File: src/rtl/imem_fetch_ctrl.sv
// Fetch sequencer for a synchronous-read instruction ROM: issues addresses,
// tracks the single outstanding read and buffers returned words for decode.
module imem_fetch_ctrl #(
   parameter logic [31:0] RESET_PC = 32'h0000_0000,
   parameter int          DEPTH    = 2
) (
   input  logic        clk_50,
   input  logic        rst,
   input  logic        fetch_en,
   output logic [31:0] mem_addr,
   input  logic [31:0] mem_inst,
   input  logic        redirect_valid,
   input  logic [31:0] redirect_pc,
   output logic        out_valid,
   input  logic        out_ready,
   output logic [31:0] out_pc,
   output logic [31:0] out_inst
);

   localparam int PW = $clog2(DEPTH);
   localparam int CW = $clog2(DEPTH + 1);

   logic [31:0]   r_fetch_pc;
   logic          r_req_q;
   logic [31:0]   r_req_pc_q;
   logic [PW-1:0] r_rd_ptr;
   logic [PW-1:0] r_wr_ptr;
   logic [CW-1:0] r_count;
   logic [31:0]   r_fifo_pc   [DEPTH];
   logic [31:0]   r_fifo_inst [DEPTH];

   logic          w_pop;
   logic          w_push;
   logic          w_issue;
   logic [CW:0]   w_occ;
   logic [1:0]    w_unused_rpc_lsb;

   assign w_unused_rpc_lsb = redirect_pc[1:0];

   assign mem_addr  = r_fetch_pc;
   assign out_valid = (r_count != '0);
   assign out_pc    = out_valid ? r_fifo_pc[r_rd_ptr]   : 32'h0;
   assign out_inst  = out_valid ? r_fifo_inst[r_rd_ptr] : 32'h0;

   assign w_pop  = out_valid && out_ready;
   assign w_push = r_req_q && !redirect_valid;
   // Credit check counts the read already in flight so a response always finds a free slot.
   assign w_occ   = {1'b0, r_count} + (CW+1)'(r_req_q) - (CW+1)'(w_pop);
   assign w_issue = fetch_en && !redirect_valid && (w_occ < (CW+1)'(DEPTH));

   always_ff @(posedge clk_50 or posedge rst) begin
      if (rst) begin
         r_fetch_pc <= RESET_PC;
         r_req_q    <= 1'b0;
         r_req_pc_q <= 32'h0;
         r_rd_ptr   <= '0;
         r_wr_ptr   <= '0;
         r_count    <= '0;
      end else if (redirect_valid) begin
         r_fetch_pc <= {redirect_pc[31:2], 2'b00};
         r_req_q    <= 1'b0;
         r_rd_ptr   <= '0;
         r_wr_ptr   <= '0;
         r_count    <= '0;
      end else begin
         r_req_q <= w_issue;
         if (w_issue) begin
            r_req_pc_q <= r_fetch_pc;
            r_fetch_pc <= r_fetch_pc + 32'd4;
         end
         if (w_push) r_wr_ptr <= r_wr_ptr + 1'b1;
         if (w_pop)  r_rd_ptr <= r_rd_ptr + 1'b1;
         case ({w_push, w_pop})
            2'b10:   r_count <= r_count + 1'b1;
            2'b01:   r_count <= r_count - 1'b1;
            default: r_count <= r_count;
         endcase
      end
   end

   // Storage needs no reset: entries are only visible while counted.
   always_ff @(posedge clk_50) begin
      if (w_push) begin
         r_fifo_pc[r_wr_ptr]   <= r_req_pc_q;
         r_fifo_inst[r_wr_ptr] <= mem_inst;
      end
   end

   a_no_overflow: assert property (@(posedge clk_50) disable iff (rst)
      !(w_push && r_count == CW'(DEPTH)));

endmodule

File: config.mk
export PLATFORM = ihp-sg13g2
export DESIGN_NAME = imem_fetch_ctrl
export DESIGN_NICKNAME = d
export VERILOG_FILES = /design/src/rtl/imem_fetch_ctrl.sv
export SDC_FILE = /design/constraint.sdc
export NUM_CORES = 1
export LEC_CHECK = 0
export ABC_AREA = 1
export BUFFER_PORTS_ARGS = -buffer_cell sg13g2_buf_2
export CAP_MARGIN = 20
export CORE_ASPECT_RATIO = 1.4
export CORE_MARGIN = 24
export CORE_UTILIZATION = 40
export DETAILED_ROUTE_END_ITERATION = 12
export GPL_ROUTABILITY_DRIVEN = 0
export GPL_TIMING_DRIVEN = 0
export PLACE_DENSITY = 0.57
export SYNTH_ARGS = -nofsm -noshare
export SYNTH_HDL_FRONTEND = slang
export SYNTH_SLANG_ARGS = --single-unit
File: constraint.sdc
create_clock -name clk_50 -period 3.1 [get_ports clk_50]
set_input_delay 0.465 -clock clk_50 [delete_from_list [all_inputs] [get_ports clk_50]]
set_output_delay 0.465 -clock clk_50 [all_outputs]
set_load 0.01 [all_outputs]
# After elaboration in Yosys (flattened, before gate mapping)
# Memory sizes are Yosys's and may differ from the RTL's.
# Cells that the tools add are included.
dict set report word_totals {
  regBits 69
  latch_bits 0
  mem_bits_rw 128
  romBits 0
  in_bits 69
  output_inout_bits 97
  wordCells 43
  n_memories 2
}
dict set report op_classes {
  addsub 7
  n_mul 0
  div 0
  order_cmp 1
  n_eq_ne 2
  shift 0
  n_mux 13
  n_bitwise 1
  reduce_logical 11
}
# name depth width rd rd_clocked_by_memory_dff wr line
set memory_table {}
lappend memory_table {r_fifo_inst 2 32 1 0 1 30} ;# logic [31:0] r_fifo_inst [DEPTH];
lappend memory_table {r_fifo_pc 2 32 1 0 1 29} ;# logic [31:0] r_fifo_pc [DEPTH];
# operator count
set op_table {}
lappend op_table {{$mux 32} 4}
lappend op_table {{$add 32x3->32 const B} 1}
lappend op_table {{$reduce_bool 2->1} 4}
lappend op_table {{$mux 1} 7}
lappend op_table {{$logic_and 1x1->1} 4}
lappend op_table {{$pmux 2 s2} 1}
lappend op_table {{$add 2x1->3} 1}
lappend op_table {{$lt 3x2->1 const B} 1}
lappend op_table {{$reduce_bool 3->1} 1}
lappend op_table {{$sub 3x1->3} 1}
lappend op_table {{$add 1x1->1 const B} 2}
lappend op_table {{$add 2x1->2 const B} 1}
lappend op_table {{$eq 2x1->1 const B} 1}
lappend op_table {{$eq 2x2->1 const B} 1}
lappend op_table {{$mux 2} 1}
lappend op_table {{$reduce_and 2->1} 1}
lappend op_table {{$sub 2x1->2 const B} 1}
lappend op_table {{$logic_not 1->1} 1}
lappend op_table {{$not 1->1} 1}

# Longest topological paths before layout
# Gate-level depths: netlist (run 1).
dict set report depth {
  depth_word 7
  depth_mapped 15
  depth_no_buf 15
}

# Worst setup path before layout (run 1)
# OpenSTA, ideal clock, no wires.
dict set report synth_timing {
  path_type {register to register}
  start {register r_fetch_pc[2], in the netlist mem_addr[2]}
  end {register r_fetch_pc[31], in the netlist mem_addr[31]}
  setup_ps 120
  arrival_time_ps 2239
  t_required_ps 2980
  slack_ps 741
  stages_incl_launch_ff 16
  path_buffers 0
  cell_sequence {dfrbpq_1 -> nand2_2 -> nor3_2 -> nand4_1 -> nor3_2 -> nand4_1 -> nor3_2 -> nand4_1 -> nor3_2 -> nand4_1 -> nor3_2 -> nand3_1 -> nand2_1 -> nand3_1 -> nand2_1 -> nand2_2}
}
dict set report synth_via {
  elab_chain_len 3
}
# element line
set synth_lines {}
lappend synth_lines {{start, declared} 23} ;# logic [31:0] r_fetch_pc;
lappend synth_lines {{start signal, assigned} 60} ;# r_fetch_pc <= {redirect_pc[31:2], 2'b00};
lappend synth_lines {{start signal, assigned} 69} ;# r_fetch_pc <= r_fetch_pc + 32'd4;
lappend synth_lines {{$add 32x3->32} 69}
lappend synth_lines {{$mux 32} 67} ;# if (w_issue) begin
lappend synth_lines {{$mux 32} 59} ;# end else if (redirect_valid) begin
# No other way between the ends. The select of a mux whose other input is x is not followed.
# A chain may end at the register's enable or synchronous reset.

# Final worst setup path (run 1)
# Same ends and word-level chain as after synthesis.

==> summary.md, run 1 <==
| Metric | Value |
|---|---|
| Commonest cells in the netlist | `238 x o21ai_1, 189 x dfrbpq_1, 181 x nand2_1` |
| H-tree levels | `5` |
| CTS buffer count | `49` |
| Final period utilization | `92.67%` |
| Port bufs | `158` |
| WL per Instance | `~26 um` |
| Critical Path Start | `mem_addr[2]$_DFFE_PP0P_` |
| Fin Setup TNS | `0 ns` |
| Metal3 Use GR | `12.76%` |
| Hold Path Class | `in2reg` |
| Hold Fails Final Rpt | `0` |
| Fin crit period | `around 2.9 ns` |
| Most frequent cell after synthesis | `o21ai_1` |
| Worst r2r src | `mem_addr[2]$_DFFE_PP0P_` |
| Pwr dens | `461.4 nW/um2` |
| Metal4 Use GR | `less than 1%` |
| Vias in the first global route | `between 8000 and 9000` |
| Synth area leaders | `dfrbpq_1 59%, o21ai_1 14%, nand2_1 8.3%` |
| Net Switching | `roughly 2.4 mW` |
| DR pass1 iterations | `4` |
| TritonCTS clock tree | `built` |
| Post-Layout Inst Area | `between 20000 and 25000 um2` |
| Slew @ Worst Pin | `around 0.27 ns` |
| Share of power burned in the clock network | `between 20 and 25%` |
| GRT Residual Overflow | `0` |
| Skew final | `~0.0043 ns` |
| Share of layout cells above drive strength 1 | `15.17%` |
| Core Area | `38740 um2` |
| Total power draw | `between 9 and 10 mW` |
| Vias per cell | `about 5.4` |
| Crit Path Class | `reg2reg` |
| Cell area after placement | `roughly 19000 um2` |
| Die ar. | `a little over 60000 um2` |
| Share of the synthesized area in the top cell type | `58.50%` |
| Post-route worst setup slack | `0.2272 ns` |
| Cts repair resizes | `0` |
| Clock slew at reported path FFs | `about 0.030 ns` |
| Leakage power | `~1300 nW` |
| Failing checks | `fanout limit` |
| Status | `finished with violations` |
| Area leader, netlist | `dfrbpq_1` |
| Max-slew violations | `0` |
| Nets | `approximately 1500` |
| Largest net degree at the start of global routing | `17` |
| Nature of the critical path endpoint | `flip-flop` |
| Drc violations | `0` |
| HP Start | `redirect_pc[2]` |
| Setup slack after placement | `about 0.11 ns` |
| Initial Util | `40.86%` |
| GR Util Metal2 | `20.90%` |
| Chip width | `roughly 220 um` |
| Worst-Skew Late Latency | `about 0.37 ns` |
| DRT iter0 DRCs | `between 200 and 300` |
| Worst slew margin | `about nine tenths` |
| Req. time, crit path | `~3.4 ns` |
| Area delta synth->final | `28.03%` |
| Arrival @ worst endpoint | `approximately 3.1 ns` |
| Clock Tree Buf Depth | `3` |
| DP Wirelength | `slightly below 30000 um` |
| Pint | `roughly 7 mW` |
| Sequential area share after synthesis | `roughly three fifths` |
| Count of unique library cells instantiated by Yosys | `20` |
| Max-fanout violation count | `1` |
| Startpoint Class | `flip-flop` |
| Final setup violation count | `0` |
| GR peak layer | `Metal2` |
| Peak supply drop | `7266 uV` |
| Switch share | `roughly a quarter` |
| FF+latch count, synth | `189` |
| Diode count | `0` |
| Max Cap Violations | `0` |
| Combinational power share | `~22%` |
| CTS Hold Buffers Added | `0` |
| Clock sink total | `189` |
| Flop pwr share | `around 53%` |
| Post-route ant nets | `0` |
| Fillers | `around 2300` |
| Non-filler cells, final | `1430` |
| Synthesis Warnings | `1` |
| Via count | `~7700` |
| Die Y | `between 200 and 300 um` |
| GRT Util Overall | `~8.3%` |
| Cell Area, Synth | `15830 um2` |
| Global-route wire length before repair | `around 57000 um` |
| Well tap count | `0` |
| # rows | `a little over 60` |
| Fmax | `about 350 MHz` |
| Top_reg_cell synth | `dfrbpq_1` |
| Syn Area/Cell | `15.56 um2` |
| Drt total wl | `around 38000 um` |
| CP max FO | `6` |
| Initial antenna violation count | `0` |
| IO Pins | `between 150 and 200` |
| Clk root buf | `buf_8` |
| Synth Instances | `just over 1000` |
| Placed cells | `~1400` |
-- flip-flops by register name (all words and copies together), names as in the netlist --
register     cells
r_fifo_inst     64
r_fifo_pc       60
mem_addr        30
r_req_pc_q      30
r_count          2
r_rd_ptr         1
r_req_q          1
r_wr_ptr         1
-- stage by stage --
stage	hold slack, ns	util (%)
floorplan	0.2679	-
global placement	0.2776	46.92
detailed placement	0.2806	48.29
CTS	0.2363	52.21
global route	0.2507	52.31
finish	0.2644	52.31
-- cells in the final DEF (no fill, tap or decap) --
master,count
and2_1,1
nor2_1,26
o21ai_1,238
tielo,4
nand3b_1,2
dfrbpq_1,189
buf_8,33
a21oi_1,78
a21o_1,2
nand2_1,181
nor3_2,5
buf_16,16
inv_1,167
inv_2,1
xnor2_1,9
buf_4,1
a22oi_1,25
tiehi,124
nand4_1,5
buf_2,159
nand2b_1,2
buf_1,144
nand2_2,2
nand3_1,16
-- worst max-delay path, cell delays in order, from the launching register on --
cell and delay [ns]:
dfrbpq_1 0.26, nand2_2 0.11, nor3_2 0.12, nand4_1 0.26, nor3_2 0.18, nand4_1 0.25
nor3_2 0.19, nand4_1 0.17, buf_2 0.13, nor3_2 0.15, nand4_1 0.18, buf_4 0.12
nor3_2 0.16, nand3_1 0.19, nand2_1 0.10, nand3_1 0.08, nand2_1 0.06, nand2_2 0.04
-- worst paths after layout --
path / end / cells after the start / slack, ns
max in group asynchronous: mem_addr[7]$_DFFE_PP0P_ / 5 / 2.08
min in group asynchronous: r_req_pc_q[3]$_DFFE_PP0P_ / 4 / 0.63
worst min-delay path: mem_addr[2]$_DFFE_PP0P_ / 3 / 0.26
worst max-delay path: mem_addr[31]$_DFFE_PP0P_ / 17 / 0.23
worst max register to register: mem_addr[31]$_DFFE_PP0P_ / 17 / 0.23
worst min register to register: r_fifo_pc[1][21]$_DFFE_PP_ / 2 / 0.28
-- metal layers --
| metal | routed length, um | share of wire, % |
|---|---|---|
| Metal5 | 28 | 0.074 |
| Metal4 | 647 | 1.7 |
| Metal3 | 16300 | 43 |
| Metal2 | 20750 | 55 |
-- power by group through the flow --
stage               registers, mW  logic, mW  clock network [mW]
finish                       4.97       2.08                2.29
global route                 5.05       2.40                2.42
CTS                          4.98       2.14                2.33
detailed placement           5.00       2.13                   0
global placement             4.99       2.00                   0
floorplan                    4.94       1.18                   0
-- logic make-up (layout without fill, tap and decap cells) --
family          count (synthesis)  count (layout)  share of synthesized area [%]
other cells                     2             128                        0.09172
buf+inv                       234             521                          8.851
flops                         189             189                          58.50
xor+xnor                        9               9                         0.8255
simple gates                  240             240                          11.74
compound gates                343             343                          19.99
-- cell type report --
class,count,area [um2],area share [%]
inverter,165,899.9,4.441
multi-input combinational,592,5153,25.43
clock buffer,49,1504,7.423
clock inverter,3,16.33,0.08059
buffer,69,500.8,2.471
sequential,189,9259,45.69
tie,128,929.0,4.585
timing repair buffer,235,2001,9.876
-- timing repair --
action	CTS	global route
hold endpoints to repair	0	0
setup buffers	0	4
endpoints found under the setup margin	0	3
(Power assumes the default switching activity.)
==> run 2: changes to the inputs <==
--- a/config.mk
+++ b/config.mk
@@ -14,7 +14,8 @@
 export DETAILED_ROUTE_END_ITERATION = 12
 export GPL_ROUTABILITY_DRIVEN = 0
 export GPL_TIMING_DRIVEN = 0
-export PLACE_DENSITY = 0.57
+export PLACE_DENSITY = 0.67
+export RECOVER_POWER = 50
 export SYNTH_ARGS = -nofsm -noshare
 export SYNTH_HDL_FRONTEND = slang
 export SYNTH_SLANG_ARGS = --single-unit
==> run 2 against run 1 <==
  * Total power fell by 0.33%
  * Wire length is 3.5% lower
  * Critical path depth unchanged
  * Worst hold slack better by 0.0086 ns
  * Sequential share of layout area increased by 0.16 points
  * The run still ends with fanout limit unresolved
  * First-iteration DRC count is 31% higher
  * Sequential power is essentially flat
  * Critical path type unchanged
==> summary.md, run 2 (synthesis gave the netlist of run 1 again) <==
| Metric | Value |
|---|---|
| Max reg flops | `64 (unchanged)` |
| Placed cells | `1372 (-0.15%)` |
| DRT iter0 DRCs | `354 (+31%)` |
| Drc violations | `0 (unchanged)` |
| TritonCTS clock tree | `built` |
| IO Pins | `166 (unchanged)` |
| Status | `finished with violations` |
| Max-fanout violation count | `1 (unchanged)` |
| CTS buffer count | `49 (unchanged)` |
| GRT Util Overall | `7.880% (-0.38 points)` |
| Worst-Skew Late Latency | `0.37 ns (about the same)` |
| Peak supply drop | `6878 uV (-5.3%)` |
| Biggest regs | `r_fifo_inst: 64 flops, r_fifo_pc: 60 flops` |
| Core Area | `38740 um2 (unchanged)` |
| Via count | `7736 (+0.43%)` |
| Hold Fails Final Rpt | `0 (unchanged)` |
| Die Y | `283.4 um (unchanged)` |
| Clk root buf | `buf_8` |
| Cts repair resizes | `0 (unchanged)` |
| Top reg by flops | `r_fifo_inst` |
| DR pass1 iterations | `4 (unchanged)` |
| Area delta synth->final | `27.59%` |
| Drt total wl | `36410 um (-3.5%)` |
| Max Cap Violations | `0 (unchanged)` |
| Startpoint Class | `flip-flop` |
| Nets | `1496 (-0.13%)` |
| Setup slack after placement | `0.02513 ns (-0.08139 ns)` |
| Hold Path Class | `in2reg` |
| Max-slew violations | `0 (unchanged)` |
| Non-filler cells, final | `1428 (-0.14%)` |
| Post-route ant nets | `0 (unchanged)` |
| Diode count | `0 (unchanged)` |
| Largest net degree at the start of global routing | `17 (unchanged)` |
| Fillers | `2268 (-1.8%)` |
| Final period utilization | `90.85% (-1.8 points)` |
| Nature of the critical path endpoint | `flip-flop` |
| Share of layout cells above drive strength 1 | `13.10% (-2.1 points)` |
| Well tap count | `0 (unchanged)` |
| Worst slew margin | `88.84% (-0.49 points)` |
| Fin crit period | `2.816 ns (-0.05653 ns)` |
| DP Wirelength | `29020 um (-2.3%)` |
| CP max FO | `6 (unchanged)` |
| Port bufs | `158 (unchanged)` |
| Global-route wire length before repair | `55250 um (-3.5%)` |
| Failing checks | `fanout limit` |
| Slew @ Worst Pin | `0.2799 ns (+0.01221 ns)` |
| Req. time, crit path | `3.36 ns (about the same)` |
| Most frequent cells in the layout | `238 x o21ai_1, 189 x dfrbpq_1, 181 x nand2_1` |
| Fmax | `355.1 MHz (+2.0%)` |
| Final setup violation count | `0 (unchanged)` |
| Initial Util | `40.86% (unchanged)` |
| Vias in the first global route | `8140 (-1.3%)` |
| Die ar. | `61240 um2 (unchanged)` |
| CTS Hold Buffers Added | `0 (unchanged)` |
| Pwr dens | `461.4 nW/um2 (about the same)` |
| GRT Residual Overflow | `0 (unchanged)` |
| Crit Path Class | `reg2reg` |
| Leakage power | `1261 nW (+0.72%)` |
| WL per Instance | `25.50 um (-3.4%)` |
| H-tree levels | `5 (unchanged)` |
| Arrival @ worst endpoint | `3.07 ns (-0.06 ns)` |
| Post-route worst setup slack | `0.2838 ns (+0.05653 ns)` |
| Clock Tree Buf Depth | `3 (unchanged)` |
| Skew final | `0.003509 ns (-0.0008243 ns)` |
| Vias per cell | `5.417 (+0.57%)` |
| Clock slew at reported path FFs | `0.03 ns (about the same)` |
| Initial antenna violation count | `0 (unchanged)` |
| Commonest non-fill, non-tap cell in the layout | `o21ai_1` |
| Clock sink total | `189 (unchanged)` |
| # rows | `61 (unchanged)` |
| Chip width | `216.1 um (unchanged)` |
==> run 2: changes by cell type in the layout (fill, tap and decap cells not counted), sizes merged <==
cell / before / now
buf: 353 / 351
==> run 2: worst paths after layout <==
| check | startpoint | to | slack (ns) | cells past startpoint |
|---|---|---|---|---|
| max | mem_addr[2]$_DFFE_PP0P_ | mem_addr[31]$_DFFE_PP0P_ | 0.28 | 17 |
| min | redirect_pc[2] | mem_addr[2]$_DFFE_PP0P_ | 0.27 | 3 |
| max reg2reg | mem_addr[2]$_DFFE_PP0P_ | mem_addr[31]$_DFFE_PP0P_ | 0.28 | 17 |
| min reg2reg | r_fifo_pc[1][18]$_DFFE_PP_ | r_fifo_pc[1][18]$_DFFE_PP_ | 0.29 | 2 |
| max in group asynchronous | rst | mem_addr[27]$_DFFE_PP0P_ | 1.93 | 5 |
| min in group asynchronous | rst | r_req_pc_q[30]$_DFFE_PP0P_ | 0.59 | 3 |
==> run 2: routing by layer <==
layer | global-route usage [%] | routed length [um]
Metal4 | 0 | 1162
Metal3 | 12.19 | 15710
Metal5 | 0 | 3
Metal2 | 20.20 | 19540
==> run 2: worst max-delay path, cell delays in order, from the launching register on <==
cell and delay (ns):
dfrbpq_1 0.23, nand2_2 0.10, nor3_2 0.10, nand4_1 0.26
nor3_2 0.18, nand4_1 0.29, nor3_2 0.21, nand4_1 0.15
buf_2 0.12, nor3_2 0.14, nand4_1 0.14, buf_4 0.12
nor3_2 0.17, nand3_1 0.20, nand2_1 0.10, nand3_1 0.08
nand2_1 0.06, nand2_2 0.04
==> run 2: power by group <==
group	switching [mW]	internal, mW
clock network	0.744	1.53
logic	1.30	0.760
registers	0.321	4.66
==> run 2: final cells by class <==
type	instances	area (um2)	area share (%)
Clock buffer	49	1504	7.448
Clock inverter	3	16.33	0.08086
Buffer	69	500.8	2.480
Multi-Input combinational cell	592	5153	25.52
Timing Repair Buffer	233	1932	9.569
Inverter	165	899.9	4.456
Sequential cell	189	9259	45.85
Tie cell	128	929.0	4.600
==> run 2: what timing repair did <==
action / in CTS / in global routing
pin swaps: 2 / 1
setup buffers: 2 / 2
endpoints found under the setup margin: 1 / 3
==> run 2: metrics by stage <==
step                cell area [um2]  utilization [%]   TNS [ns]  hold slack (ns)  power, mW
floorplan                     16740                -          0           0.2679      6.126
finish                        20190            52.13          0           0.2730      9.318
CTS                           20230            52.22          0           0.2440      9.424
global route                  20190            52.13  -0.008370           0.2427      9.837
detailed placement            18690            48.25          0           0.2809      7.124
global placement              18170            46.92          0           0.2777      6.962
==> run 3: changes to the inputs <==
--- a/config.mk
+++ b/config.mk
@@ -14,7 +14,7 @@
 export DETAILED_ROUTE_END_ITERATION = 12
 export GPL_ROUTABILITY_DRIVEN = 0
 export GPL_TIMING_DRIVEN = 0
-export PLACE_DENSITY = 0.67
+export PLACE_DENSITY = 0.58
 export RECOVER_POWER = 50
 export SYNTH_ARGS = -nofsm -noshare
 export SYNTH_HDL_FRONTEND = slang
==> run 3 against run 2 <==
  * The flow still finishes with violations (fanout limit)
  * Clock skew increased by 0.0023 ns
  * Largest power group unchanged
  * Design area barely moved
  * Non-clock buffer count grew 2
  * Die area unchanged
  * Final cell count is 0.14% higher
  * Register-to-register slack better by 0.02 ns
  * Utilization about the same
  * Critical endpoint unchanged
  * First-iteration DRC count is 6.5% lower
  * Total power increased by 0.27%
  * Clock power about the same
  * Wire length increased by 3.2%
==> summary.md, run 3 (synthesis gave the netlist of run 1 again) <==
| Metric | Value |
|---|---|
| Status | `finished with violations` |
| Failing checks | `fanout limit` |
| Combinational power share | `22.1% (about the same)` |
| Clock sink total | `189 (unchanged)` |
| CP max FO | `6 (unchanged)` |
| IO Pins | `166 (unchanged)` |
| H-tree levels | `5 (unchanged)` |
| DP Wirelength | `29730 um (+2.4%)` |
| Req. time, crit path | `3.36 ns (about the same)` |
| Crit Path Class | `reg2reg` |
| Final Core Density | `52.17% (about the same)` |
| Leakage power | `1257 nW (-0.36%)` |
| RSZ-0062 raised after global routing | `false` |
| DRT iter0 DRCs | `331 (-6.5%)` |
| Metal4 wire len | `631 um (-46%)` |
| GRT Util Overall | `8.118% (+0.24 points)` |
| Drc violations | `0 (unchanged)` |
| Pint | `6.952 mW (about the same)` |
| Top reg by flops | `r_fifo_inst` |
| Diode count | `0 (unchanged)` |
| Top Layer Used | `Metal4` |
| Drt total wl | `37590 um (+3.2%)` |
| Biggest regs | `r_fifo_inst: 64 flops, r_fifo_pc: 60 flops` |
| Die ar. | `61240 um2 (unchanged)` |
| TritonCTS clock tree | `built` |
| Fmax | `357.3 MHz (+0.62%)` |
| Net Switching | `2.390 mW (+1.1%)` |
| Hold Path Class | `in2reg` |
| Area delta synth->final | `27.69% (about the same)` |
| Worst slew margin | `88.08% (-0.76 points)` |
| Max reg flops | `64 (unchanged)` |
| Share of power burned in the clock network | `24.6% (+0.2 points)` |
| Clk root buf | `buf_8` |
| Clock slew at reported path FFs | `0.03 ns (about the same)` |
| Slew @ Worst Pin | `0.2989 ns (+0.01897 ns)` |
| Port bufs | `158 (unchanged)` |
| Global-route wire length before repair | `56300 um (+1.9%)` |
| Cts repair resizes | `0 (unchanged)` |
| Setup slack after placement | `0.1231 ns (+0.09795 ns)` |
| Via count | `7690 (-0.59%)` |
| Max Cap Violations | `0 (unchanged)` |
| Fin crit period | `2.799 ns (-0.01732 ns)` |
| Well tap count | `0 (unchanged)` |
| Startpoint Class | `flip-flop` |
| Nets | `1498 (+0.13%)` |
| Max-slew violations | `0 (unchanged)` |
| CTS buffer count | `49 (unchanged)` |
| WL per Instance | `26.29 um (+3.1%)` |
| Nature of the critical path endpoint | `flip-flop` |
| Initial Util | `40.86% (unchanged)` |
| Post-route ant nets | `0 (unchanged)` |
| Metal2 WL | `20270 um (+3.7%)` |
| Most frequent cells in the layout | `238 x o21ai_1, 189 x dfrbpq_1, 181 x nand2_1` |
| Largest net degree at the start of global routing | `17 (unchanged)` |
| CTS Hold Buffers Added | `0 (unchanged)` |
| Fin Setup TNS | `0 ns (unchanged)` |
| Initial antenna violation count | `0 (unchanged)` |
| Die Y | `283.4 um (unchanged)` |
| Core Area | `38740 um2 (unchanged)` |
| Final setup violation count | `0 (unchanged)` |
| Max-fanout violation count | `1 (unchanged)` |
| Arrival @ worst endpoint | `3.05 ns (-0.02 ns)` |
| Flop pwr share | `53.4% (about the same)` |
| Share of layout cells above drive strength 1 | `13.08% (-0.018 points)` |
| Vias per cell | `5.378 (-0.73%)` |
| Final period utilization | `90.29% (-0.56 points)` |
| Peak supply drop | `4566 uV (-34%)` |
| GRT Residual Overflow | `0 (unchanged)` |
| Commonest non-fill, non-tap cell in the layout | `o21ai_1` |
| Post-route worst setup slack | `0.3011 ns (+0.01732 ns)` |
| # rows | `61 (unchanged)` |
| # Post-CTS Setup Buffers | `0 (-2)` |
| Detail Route Metal3 WL | `16700 um (+6.3%)` |
| Vias in the first global route | `8091 (-0.60%)` |
| Switch share | `25.58% (+0.20 points)` |
| Hold Fails Final Rpt | `0 (unchanged)` |
| Worst-Skew Late Latency | `0.37 ns (about the same)` |
| Pwr dens | `462.4 nW/um2 (+0.20%)` |
| DR pass1 iterations | `4 (unchanged)` |
| Chip width | `216.1 um (unchanged)` |
| Clock Tree Buf Depth | `3 (unchanged)` |
| Skew final | `0.005780 ns (+0.002271 ns)` |
run 3: layout make-up:
type	count	area, um2
Fill cell	2290	18530
Sequential cell	189	9259
Multi-Input combinational cell	592	5153
Timing Repair Buffer	235	1947
Clock buffer	49	1504
Tie cell	128	929.0
Inverter	165	899.9
Buffer	69	500.8
Clock inverter	3	16.33
run 3: worst paths after layout:
check                                                start                          to  slack [ns]  cells past startpoint
worst max-delay path               mem_addr[2]$_DFFE_PP0P_    mem_addr[31]$_DFFE_PP0P_        0.30                     17
worst min register to register  r_fifo_pc[1][10]$_DFFE_PP_  r_fifo_pc[1][10]$_DFFE_PP_        0.29                      2
min in group asynchronous                              rst  r_req_pc_q[15]$_DFFE_PP0P_        0.62                      4
max in group asynchronous                              rst  r_req_pc_q[29]$_DFFE_PP0P_        1.93                      6
worst min-delay path                        redirect_pc[2]     mem_addr[2]$_DFFE_PP0P_        0.27                      3
worst max register to register     mem_addr[2]$_DFFE_PP0P_    mem_addr[31]$_DFFE_PP0P_        0.30                     17
run 3: worst max-delay path: stages (launching register included):
cell and delay [ns]:
dfrbpq_1 0.25, nand2_2 0.10, nor3_2 0.11, nand4_1 0.26, nor3_2 0.17, nand4_1 0.24, nor3_2 0.23, nand4_1 0.16
buf_4 0.12, nor3_2 0.15, nand4_1 0.15, buf_2 0.11, nor3_2 0.16, nand3_1 0.20, nand2_1 0.09, nand3_1 0.08
nand2_1 0.06, nand2_2 0.04
run 3: power by group through the flow:
stage	sequential, mW	clock (mW)	combinational (mW)
2_1_floorplan	4.94	0	1.18
3_3_place_gp	5.01	0	1.99
3_5_place_dp	5.02	0	2.11
4_1_cts	4.99	2.32	2.13
5_1_grt	5.06	2.43	2.36
6_report	4.99	2.30	2.06
run 3: routing by layer:
metal / up-vias / global-route usage, %
Metal1: 4149 / -
Metal2: 3461 / 20.31
Metal3: 80 / 12.82
Metal4: 0 / 0.1564
Metal5: - / 0
run 3: through the flow:
stage	area [um2]	hold WS (ns)	std cells	power, mW
2_1_floorplan	16740	0.2679	1143	6.126
3_3_place_gp	18170	0.2768	1301	6.992
5_1_grt	20210	0.2354	1430	9.854
6_report	20210	0.2683	1430	9.344
4_1_cts	20220	0.2421	1425	9.441
3_5_place_dp	18700	0.2808	1373	7.133
